<file path="src/rtl/gpsdo_pkg.sv">
// Shared definitions for the GPS-disciplined oscillator blocks: clock rate,
// default phase-word width and the phase-detector state encoding.
package gpsdo_pkg;

  localparam int CLK_HZ  = 10_000_000;
  localparam int PHASE_W = 24;

  typedef enum logic [1:0] {
    ST_IDLE       = 2'd0,
    ST_LEAD_GPS   = 2'd1,
    ST_LEAD_LOCAL = 2'd2
  } pps_state_e;

endpackage

</file>
<file path="src/rtl/pps_phase_detector_if.sv">
// Result bundle of the 1PPS phase detector: offset samples, strobes and the
// GPS-presence level consumed by the discipline loop and the divider.
interface pps_phase_detector_if #(
  parameter int PHASE_W = gpsdo_pkg::PHASE_W
);
  import gpsdo_pkg::*;

  logic signed [PHASE_W-1:0] PHASE_ERR;
  logic                      PHASE_VALID;
  logic                      PHASE_TMO;
  logic                      DIV_RESET;
  logic                      GPS_LOST;

  modport master (
    output PHASE_ERR,
    output PHASE_VALID,
    output PHASE_TMO,
    output DIV_RESET,
    output GPS_LOST
  );

  modport slave (
    input PHASE_ERR,
    input PHASE_VALID,
    input PHASE_TMO,
    input DIV_RESET,
    input GPS_LOST
  );

endinterface

</file>
<file path="src/rtl/pps_edge_sync.sv">
// STAGES-deep synchronizer (SYNC_EN=1) or matched delay line (SYNC_EN=0)
// followed by a rising-edge detector; STAGES must be at least 2.
module pps_edge_sync #(
  parameter int STAGES  = 2,
  parameter bit SYNC_EN = 1'b1
) (
  input  logic clk,
  input  logic rst,
  input  logic din,
  output logic edge_o
);

  logic lvl;
  logic prev_q, prev_d;

  if (SYNC_EN) begin : g_sync
    (* ASYNC_REG = "TRUE" *) logic [STAGES-1:0] sync_q;
    logic [STAGES-1:0] sync_d;

    always_comb sync_d = {sync_q[STAGES-2:0], din};

    always_ff @(posedge clk) begin
      if (rst) sync_q <= '0;
      else     sync_q <= sync_d;
    end

    assign lvl = sync_q[STAGES-1];
  end else begin : g_delay
    // Same depth as the synchronizer so both edges see identical latency.
    logic [STAGES-1:0] dly_q;
    logic [STAGES-1:0] dly_d;

    always_comb dly_d = {dly_q[STAGES-2:0], din};

    always_ff @(posedge clk) begin
      if (rst) dly_q <= '0;
      else     dly_q <= dly_d;
    end

    assign lvl = dly_q[STAGES-1];
  end

  always_comb prev_d = lvl;

  always_ff @(posedge clk) begin
    if (rst) prev_q <= 1'b0;
    else     prev_q <= prev_d;
  end

  assign edge_o = lvl & ~prev_q;

endmodule

</file>
<file path="src/rtl/pps_phase_detector.sv">
// Measures the signed offset between GPS and local 1PPS in CLK_SYS cycles,
// requests a divider restart on persistent error and flags GPS loss.
module pps_phase_detector #(
  parameter int SYNC_STAGES = 2,
  parameter int PHASE_W     = gpsdo_pkg::PHASE_W,
  parameter int MAX_WIN     = 5_000_000,
  parameter int RESYNC_TH   = 100,
  parameter int RESYNC_CNT  = 3,
  parameter int GPS_LOSS    = 15_000_000
) (
  input  logic                 CLK_SYS,
  input  logic                 CLK_RST,
  input  logic                 _1PPS_GPS,
  input  logic                 _1PPS_Local,
  pps_phase_detector_if.master res_if
);
  import gpsdo_pkg::*;

  localparam int LOSS_W = $clog2(GPS_LOSS + 1);
  localparam int BAD_W  = $clog2(RESYNC_CNT + 1);

  logic g_edge, l_edge;

  pps_state_e                state_q, state_d;
  logic [PHASE_W-1:0]        win_cnt_q, win_cnt_d;
  logic signed [PHASE_W-1:0] phase_err_q, phase_err_d;
  logic                      phase_valid_q, phase_valid_d;
  logic                      phase_tmo_q, phase_tmo_d;
  logic                      div_reset_q, div_reset_d;
  logic                      gps_lost_q, gps_lost_d;
  logic [BAD_W-1:0]          bad_cnt_q, bad_cnt_d;
  logic [LOSS_W-1:0]         loss_cnt_q, loss_cnt_d;

  logic               win_last;
  logic [PHASE_W-1:0] err_mag;
  logic [BAD_W-1:0]   bad_inc;
  logic               bad_evt, good_evt, resync;

  function automatic logic signed [PHASE_W-1:0] win_to_err(
    input logic [PHASE_W-1:0] cnt,
    input logic               neg
  );
    logic signed [PHASE_W-1:0] mag;
    mag = $signed(cnt + 1'b1);
    return neg ? -mag : mag;
  endfunction

  function automatic logic [PHASE_W-1:0] err_abs(input logic signed [PHASE_W-1:0] v);
    return v[PHASE_W-1] ? $unsigned(-v) : $unsigned(v);
  endfunction

  pps_edge_sync #(.STAGES(SYNC_STAGES), .SYNC_EN(1'b1)) u_gps_sync (
    .clk    (CLK_SYS),
    .rst    (CLK_RST),
    .din    (_1PPS_GPS),
    .edge_o (g_edge)
  );

  pps_edge_sync #(.STAGES(SYNC_STAGES), .SYNC_EN(1'b0)) u_local_dly (
    .clk    (CLK_SYS),
    .rst    (CLK_RST),
    .din    (_1PPS_Local),
    .edge_o (l_edge)
  );

  always_comb begin
    state_d       = state_q;
    win_cnt_d     = win_cnt_q + 1'b1;
    phase_err_d   = phase_err_q;
    phase_valid_d = 1'b0;
    phase_tmo_d   = 1'b0;
    win_last      = (win_cnt_q == PHASE_W'(MAX_WIN - 1));

    case (state_q)
      ST_IDLE: begin
        win_cnt_d = '0;
        if (g_edge && l_edge) begin
          phase_err_d   = '0;
          phase_valid_d = 1'b1;
        end else if (g_edge) begin
          state_d = ST_LEAD_GPS;
        end else if (l_edge) begin
          state_d = ST_LEAD_LOCAL;
        end
      end
      ST_LEAD_GPS: begin
        if (l_edge) begin
          phase_err_d   = win_to_err(win_cnt_q, 1'b0);
          phase_valid_d = 1'b1;
          state_d       = ST_IDLE;
          win_cnt_d     = '0;
        end else if (g_edge) begin
          phase_tmo_d = 1'b1;
          win_cnt_d   = '0;
        end else if (win_last) begin
          phase_tmo_d = 1'b1;
          state_d     = ST_IDLE;
          win_cnt_d   = '0;
        end
      end
      ST_LEAD_LOCAL: begin
        if (g_edge) begin
          phase_err_d   = win_to_err(win_cnt_q, 1'b1);
          phase_valid_d = 1'b1;
          state_d       = ST_IDLE;
          win_cnt_d     = '0;
        end else if (l_edge) begin
          phase_tmo_d = 1'b1;
          win_cnt_d   = '0;
        end else if (win_last) begin
          phase_tmo_d = 1'b1;
          state_d     = ST_IDLE;
          win_cnt_d   = '0;
        end
      end
      default: begin
        state_d   = ST_IDLE;
        win_cnt_d = '0;
      end
    endcase

    // Quality judged on the published sample, so the threshold itself is good.
    err_mag  = err_abs(phase_err_q);
    bad_evt  = (phase_valid_q && (err_mag > PHASE_W'(RESYNC_TH))) || phase_tmo_q;
    good_evt = phase_valid_q && (err_mag <= PHASE_W'(RESYNC_TH));
    bad_inc  = bad_cnt_q + 1'b1;
    resync   = bad_evt && !gps_lost_q && (bad_inc == BAD_W'(RESYNC_CNT));

    if (gps_lost_q || resync) bad_cnt_d = '0;
    else if (bad_evt)         bad_cnt_d = bad_inc;
    else if (good_evt)        bad_cnt_d = '0;
    else                      bad_cnt_d = bad_cnt_q;

    div_reset_d = resync;
    if (resync) begin
      state_d   = ST_IDLE;
      win_cnt_d = '0;
    end

    if (g_edge)                                   loss_cnt_d = '0;
    else if (loss_cnt_q == LOSS_W'(GPS_LOSS))     loss_cnt_d = loss_cnt_q;
    else                                          loss_cnt_d = loss_cnt_q + 1'b1;
    gps_lost_d = (loss_cnt_d == LOSS_W'(GPS_LOSS));
  end

  always_ff @(posedge CLK_SYS) begin
    if (CLK_RST) begin
      state_q       <= ST_IDLE;
      win_cnt_q     <= '0;
      phase_err_q   <= '0;
      phase_valid_q <= 1'b0;
      phase_tmo_q   <= 1'b0;
      div_reset_q   <= 1'b0;
      gps_lost_q    <= 1'b0;
      bad_cnt_q     <= '0;
      loss_cnt_q    <= '0;
    end else begin
      state_q       <= state_d;
      win_cnt_q     <= win_cnt_d;
      phase_err_q   <= phase_err_d;
      phase_valid_q <= phase_valid_d;
      phase_tmo_q   <= phase_tmo_d;
      div_reset_q   <= div_reset_d;
      gps_lost_q    <= gps_lost_d;
      bad_cnt_q     <= bad_cnt_d;
      loss_cnt_q    <= loss_cnt_d;
    end
  end

  assign res_if.PHASE_ERR   = phase_err_q;
  assign res_if.PHASE_VALID = phase_valid_q;
  assign res_if.PHASE_TMO   = phase_tmo_q;
  assign res_if.DIV_RESET   = div_reset_q;
  assign res_if.GPS_LOST    = gps_lost_q;

endmodule
</file>
<file path="src/flat_wrapper.sv">
// flat-port wrapper written by rule: the top's interface ports become plain ports
module pps_phase_detector_flat import gpsdo_pkg::*;
#(
  parameter int SYNC_STAGES = 2,
  parameter int PHASE_W     = gpsdo_pkg::PHASE_W,
  parameter int MAX_WIN     = 5_000_000,
  parameter int RESYNC_TH   = 100,
  parameter int RESYNC_CNT  = 3,
  parameter int GPS_LOSS    = 15_000_000
)
  (CLK_SYS, CLK_RST, _1PPS_GPS, _1PPS_Local, res_if_PHASE_ERR, res_if_PHASE_VALID, res_if_PHASE_TMO, res_if_DIV_RESET, res_if_GPS_LOST);
  pps_phase_detector_if #(.PHASE_W(PHASE_W)) res_if_i ();
  input  logic CLK_SYS;
  input  logic CLK_RST;
  input  logic _1PPS_GPS;
  input  logic _1PPS_Local;
  output wire logic [$bits(res_if_i.PHASE_ERR)-1:0] res_if_PHASE_ERR;
  output wire logic [$bits(res_if_i.PHASE_VALID)-1:0] res_if_PHASE_VALID;
  output wire logic [$bits(res_if_i.PHASE_TMO)-1:0] res_if_PHASE_TMO;
  output wire logic [$bits(res_if_i.DIV_RESET)-1:0] res_if_DIV_RESET;
  output wire logic [$bits(res_if_i.GPS_LOST)-1:0] res_if_GPS_LOST;
  assign res_if_PHASE_ERR = res_if_i.PHASE_ERR;
  assign res_if_PHASE_VALID = res_if_i.PHASE_VALID;
  assign res_if_PHASE_TMO = res_if_i.PHASE_TMO;
  assign res_if_DIV_RESET = res_if_i.DIV_RESET;
  assign res_if_GPS_LOST = res_if_i.GPS_LOST;
  pps_phase_detector #(.SYNC_STAGES(SYNC_STAGES), .PHASE_W(PHASE_W), .MAX_WIN(MAX_WIN), .RESYNC_TH(RESYNC_TH), .RESYNC_CNT(RESYNC_CNT), .GPS_LOSS(GPS_LOSS)) u_core (.CLK_SYS(CLK_SYS), .CLK_RST(CLK_RST), ._1PPS_GPS(_1PPS_GPS), ._1PPS_Local(_1PPS_Local), .res_if(res_if_i));
endmodule
</file>
<file path="config.mk">
export PLATFORM = asap7
export DESIGN_NAME = pps_phase_detector_flat
export DESIGN_NICKNAME = d
export VERILOG_FILES = /design/src/rtl/gpsdo_pkg.sv /design/src/rtl/pps_phase_detector_if.sv /design/src/rtl/pps_edge_sync.sv /design/src/rtl/pps_phase_detector.sv /design/src/flat_wrapper.sv
export SDC_FILE = /design/constraint.sdc
export NUM_CORES = 1
export LEC_CHECK = 0
export BUFFER_PORTS_ARGS = -buffer_cell BUFx2_ASAP7_75t_R
export CAP_MARGIN = 40
export CORE_ASPECT_RATIO = 0.5
export CORE_MARGIN = 1.2
export CORE_UTILIZATION = 55
export CORNER = WC
export DETAILED_ROUTE_END_ITERATION = 10
export PLACE_DENSITY = 0.75
export RECOVER_POWER = 50
export SLEW_MARGIN = 10
export SYNTH_ARGS = -nofsm -noshare
export SYNTH_HDL_FRONTEND = slang
export SYNTH_SLANG_ARGS = --single-unit
</file>
<file path="constraint.sdc">
# times in ps, capacitances in fF
create_clock -name CLK_SYS -period 960 [get_ports CLK_SYS]
set_input_delay 0 -clock CLK_SYS [delete_from_list [all_inputs] [get_ports CLK_SYS]]
set_output_delay 0 -clock CLK_SYS [all_outputs]
set_load 1 [all_outputs]
</file>
==> impl_metrics.json, run 1 <==
{
  "dp_hpwl_um": 965,
  "syn_nets": 571,
  "ys.flop_type": "DFFHQNx1",
  "max_freq_mhz": 1360,
  "drt_wl_total_mm": 1.34,
  "dpl_worst_slack_ps": 230,
  "setup_ws_ps": 223,
  "cts_hold_buf": 9,
  "use_m2_pct": 21.0,
  "async_flop_share_pct": 0,
  "use_m4_pct": 2.21,
  "ant_nets": 0,
  "synth_top_area_cell": "DFFHQNx1",
  "max_slew_margin_pct": 30.1,
  "clkLatencyLatePin_ps": 94,
  "grt_max_degree": 32,
  "fp.dieW_um": 18.4,
  "rows": 29,
  "maxSlewViolCount": 0,
  "cap_viol_max_count": 0,
  "hp-class": "in2reg",
  "worst_slew_pin_slew_ps": 224,
  "worstSetupStartpointType": "register",
  "crit_required_ps": 1032,
  "nets": 575,
  "htreeDepth": 3,
  "synth_cells": 567,
  "grtUsageTotal_pct": 8.40,
  "drtIter0Drc": 188,
  "finalHoldViolCount": 0,
  "cts_tree": "done",
  "crit_path_max_fanout": 9,
  "fin_crit_ps": 737,
  "start_util_pct": 56.6,
  "die_h_um": 10.4,
  "synthesis.area_um2": 70.8,
  "place_area_um2": 71.3,
  "core_area_um2": 125,
  "drc": 0,
  "p_per_area_nw_per_um2": 2280,
  "die_area_um2": 192,
  "clk_path_buf_depth": 2,
  "insertedDiodeCount": 0,
  "io_buffers": 31,
  "numCtsBuffers": 9,
  "yosys_warnings": 1,
  "skew_ps": 6.95,
  "ctsRootBufferMaster": "BUFx4",
  "grt_pass1_wl_mm": 2.13,
  "yosysSeqAreaShare_pct": 35.4,
  "ys_types": 27,
  "leakage_nw": 1010,
  "setup_viol": 0,
  "vias_per_cell": 8.00,
  "ios": 32,
  "setup_tns_ps": 0,
  "grt_setup_unrepaired": "false",
  "place_inst": 609,
  "drive_above_1_share_pct": 29.8,
  "vias": 5056,
  "area_delta_synth_final_pct": 4.51,
  "ys_top_cells_by_area": "DFFHQNx1, AND3x1, BUFx2",
  "gp_congestion": 0.538,
  "ctsResizeCount": 0,
  "synth.avg_cell_area_um2": 0.125,
  "crit_path_end_kind": "register",
  "status": "completed",
  "stdcell_count": 632,
  "grt_overflow": 0,
  "postCtsSetupRepairBufs": 0,
  "grt_pass1_vias": 4422,
  "wl_per_cell_um": 2.13,
  "crit_type": "reg2reg",
  "fin_crit_sh_pct": 76.8,
  "busiest_layer": "M2",
  "stdcell_area_um2": 74.0,
  "clk_pin_slew_ps": 38,
  "crit_arrival_ps": 809,
  "first_pass_iters": 4,
  "cts_sinks": 86,
  "grtUsagem3_pct": 15.8,
  "ys_ff_latch": 86,
  "ir_worst_vdd_mv": 0.812,
  "synth_top_area_share_pct": 35.4
}
## cell usage in the layout, fill, tap and decap left out, types with 2 or more instances in the layout
master,instances
AO21x1,16
BUFx4,9
NOR2x1,17
OR5x1,8
OR2x2,19
INVx1,56
OAI21x1,21
OA21x2,13
BUFx10,3
AND3x1,47
AND2x2,22
OA211x2,31
AND5x1,12
AND4x1,35
AOI211x1,5
DFFHQNx1,86
AOI21x1,8
AO221x1,17
BUFx2,45
NAND3x1,2
XNOR2x2,15
XOR2x2,11
OR3x1,30
NAND2x1,31
OR4x1,8
AO32x1,3
## logic make-up (layout without fill, tap and decap cells)
family / after synthesis / in the layout / synth area share (%)
AO/OA/AOI/OAI: 114 / 114 / 19.0
AND/OR/NAND/NOR: 232 / 232 / 30.7
XOR/XNOR: 26 / 26 / 5.89
buffers and inverters: 108 / 115 / 8.86
adder cells (fa/ha/maj): 1 / 1 / 0.185
flip-flops: 86 / 86 / 35.4
## critical path, stage by stage (launching register included)
cell and delay (ps):
DFFHQNx1 112, OR5x1 111, OR5x1 98, OR4x1 80
OR5x1 92, OR3x1 60, XOR2x2 57, AND5x1 58
AND4x1 46
## where the power goes
part	leakage (nW)	total [mW]	internal [mW]	switching [mW]
clock network	38.5	0.0588	0.0319	0.0269
logic	757	0.0227	0.0110	0.0109
registers	219	0.0875	0.0851	0.00218
total	1010	0.169	0.128	0.0400
## per-layer routing
layer	vias to the layer above	wire [µm]
M7	-	0
M6	0	0
M5	0	21
M4	24	127
M3	311	631
M2	2702	564
M1	2019	-
## worst paths after layout
path | slack, ps | depth (start not counted) | from | to
worst max register to register | 223 | 8 | u_core.loss_cnt_q[0] | u_core.res_if.GPS_LOST
worst min register to register | 68 | 1 | u_core.u_local_dly.g_delay.dly_q[0] | u_core.u_local_dly.g_delay.dly_q[1]
worst max-delay path | 223 | 8 | u_core.loss_cnt_q[0] | u_core.res_if.GPS_LOST
worst min-delay path | 6 | 6 | CLK_RST | u_core.res_if.PHASE_ERR[16]
## synth_stat cells (all sizes together) (13+ instances only)
cell type / instances
AND2: 22
AO221: 17
OA21: 13
NOR2: 17
DFFHQN: 86
INV: 56
BUF: 52
AND4: 35
AO21: 16
OA211: 31
OR2: 19
OAI21: 21
XNOR2: 15
OR3: 30
NAND2: 31
AND3: 47
## final cells by class
class | instances | area [µm²]
inverter | 56 | 2.45
clock inverter | 1 | 0.0729
sequential | 86 | 25.1
fill | 656 | 51.2
multi-input combinational | 373 | 39.5
timing repair buffer | 45 | 3.28
tap | 58 | 1.69
clock buffer | 13 | 1.97
## metrics by stage
| stage | power (mW) | util (%) | hold WS (ps) |
|---|---|---|---|
| CTS | 0.169 | 59.1 | 4.43 |
| finish | 0.169 | 59.1 | 5.89 |
| floorplan | 0.111 | - | 9.63 |
| global placement | 0.113 | 57.0 | 36.9 |
| global route | 0.173 | 59.1 | 5.87 |
| detailed placement | 0.113 | 57.0 | 36.2 |
## state kept, by name (all words and copies together), names as in the netlist, 2 cells and up
| register | count |
|---|---|
| u_core.res_if.PHASE_ERR | 24 |
| u_core.loss_cnt_q | 24 |
| u_core.win_cnt_q | 24 |
| u_core.state_q | 2 |
| u_core.u_local_dly.g_delay.dly_q | 2 |
| u_core.u_gps_sync.g_sync.sync_q | 2 |
| u_core.bad_cnt_q | 2 |
No activity file was read; power rests on OpenSTA's default activity.
==> run 2: changes to the inputs <==
PLACE_DENSITY = 0.78   (was 0.75)
clock period = 630 ps   (was 960 ps; I/O delays follow)
==> run 2 against run 1 <==
Critical path depth stayed put. Core utilization rose by 2.5 points. Sequential power up 51%. Routed wire length grew 6.3%. Sequential cell count did not move. Final area rose by 4.2%. Setup slack worse by 210 ps. Largest cell class unchanged. Largest power group unchanged. Highest routed layer unchanged.
==> impl_metrics.json, run 2 (synthesis results as in run 1) <==
{
  "grtUsageTotal_pct": 9.07,
  "cts_tree": "done",
  "area_delta_synth_final_pct": 8.86,
  "ant_nets": 0,
  "clk_pin_slew_ps": 39,
  "p_per_area_nw_per_um2": 3340,
  "drc": 0,
  "setup_viol": 0,
  "grt_pass1_vias": 4764,
  "vias": 5258,
  "die_h_um": 10.4,
  "power_mw": 0.257,
  "cap_viol_max_count": 0,
  "cts_sinks": 86,
  "first_pass_iters": 4,
  "status": "completed",
  "grt_setup_unrepaired": "false",
  "crit_arrival_ps": 686,
  "max_slew_margin_pct": 29.4,
  "crit_path_end_kind": "register",
  "grt_overflow": 0,
  "skew_ps": 8.10,
  "postCtsSetupRepairBufs": 0,
  "leakage_nw": 1080,
  "multi_input_area_um2": 39.5,
  "grt_pass1_wl_mm": 2.30,
  "hp-class": "in2reg",
  "fp.dieW_um": 18.4,
  "drt_wl_total_mm": 1.43,
  "htreeDepth": 3,
  "ios": 32,
  "grt_max_degree": 32,
  "start_util_pct": 56.6,
  "worst_slew_pin_slew_ps": 226,
  "numCtsBuffers": 9,
  "num-fill-cells": 674,
  "clk_path_buf_depth": 2,
  "dp_hpwl_mm": 1.08,
  "vias_per_cell": 7.79,
  "max_freq_mhz": 1630,
  "place_inst": 651,
  "setup_ws_ps": 17.1,
  "stdcell_count": 675,
  "p_seq_share_pct": 51.3,
  "drive_above_1_share_pct": 34.7,
  "insertedDiodeCount": 0,
  "worstSetupStartpointType": "register",
  "ir_worst_vdd_mv": 1.69,
  "clkLatencyLatePin_ps": 95,
  "finalHoldViolCount": 0,
  "mostFrequentLayoutCells": "BUFx2, DFFHQNx1, INVx1",
  "gp_congestion": 0.543,
  "fin_crit_ps": 613,
  "ctsRootBufferMaster": "BUFx4",
  "ctsResizeCount": 0,
  "dpl_worst_slack_ps": 12.9,
  "switching_share_pct": 24.0,
  "io_buffers": 31,
  "p_switching_mw": 0.0619,
  "maxSlewViolCount": 0,
  "pwr-share-clk_pct": 34.4,
  "wl_per_cell_um": 2.12,
  "fin_crit_sh_pct": 97.3,
  "rows": 29,
  "crit_required_ps": 703,
  "crit_type": "reg2reg",
  "nets": 617,
  "power.internal_mw": 0.194,
  "register_area_um2": 25.1,
  "drtIter0Drc": 158,
  "crit_path_max_fanout": 3,
  "comb_power_share_pct": 14.3,
  "core_area_um2": 125,
  "die_area_um2": 192
}
==> run 2: routing by layer <==
metal / global-route usage, % / vias up / routed length, µm
M1: - / 2104 / -
M2: 21.5 / 2801 / 554
M3: 18.3 / 320 / 697
M4: 2.45 / 33 / 152
M5: 1.63 / 0 / 25
M6: 0 / 0 / 0
M7: 0 / - / 0
==> run 2: through the flow <==
| step | utilization (%) | cell area (µm²) | hold slack [ps] | TNS (ps) |
|---|---|---|---|---|
| global placement | 59.4 | 74.4 | 37.3 | 0 |
| global route | 61.6 | 77.1 | 8.43 | 0 |
| floorplan | - | 70.8 | 9.63 | -176 |
| CTS | 61.6 | 77.1 | 10.5 | 0 |
| finish | 61.6 | 77.1 | 12.6 | 0 |
| detailed placement | 59.4 | 74.4 | 36.4 | 0 |
==> run 2: worst max-delay path, stage by stage, from the launching register on <==
cell and delay, ps:
DFFHQNx1 84, OR5x1 79, OR5x1 76, OR4x1 65
OR5x1 68, OR3x1 59, XOR2x2 57, AND5x1 58
AND4x1 46
==> run 2: power groups by stage <==
stage	Combinational [mW]	Clock (mW)	Sequential, mW
after detailed placement	0.0357	0	0.137
after CTS	0.0365	0.0887	0.132
final	0.0368	0.0886	0.132
after global routing	0.0385	0.0922	0.132
after global placement	0.0355	0	0.137
after floorplan	0.0311	0	0.137
==> run 2: final cells by class <==
class                           instances  share of cell area, %
Clock buffer                           14                   2.53
Clock inverter                          1                 0.0946
Inverter                               56                   3.18
Multi-Input combinational cell        373                   51.2
Sequential cell                        86                   32.5
Tap cell                               58                   2.19
Timing Repair Buffer                   87                   8.27
==> run 2: what timing repair did <==
action | CTS | global route
endpoints found under the setup margin | 0 | 1
hold buffers | 9 | 0
hold endpoints to repair | 12 | 0
==> run 2: path summary, 6_finish.rpt <==
check                                      startpoint  slack [ps]  cells past startpoint                                   to
setup / recovery                 u_core.loss_cnt_q[3]          17                      8               u_core.res_if.GPS_LOST
hold / removal                                CLK_RST          13                      6          u_core.res_if.PHASE_ERR[16]
setup reg to reg                 u_core.loss_cnt_q[3]          17                      8               u_core.res_if.GPS_LOST
hold reg to reg   u_core.u_local_dly.g_delay.dly_q[0]          67                      1  u_core.u_local_dly.g_delay.dly_q[1]
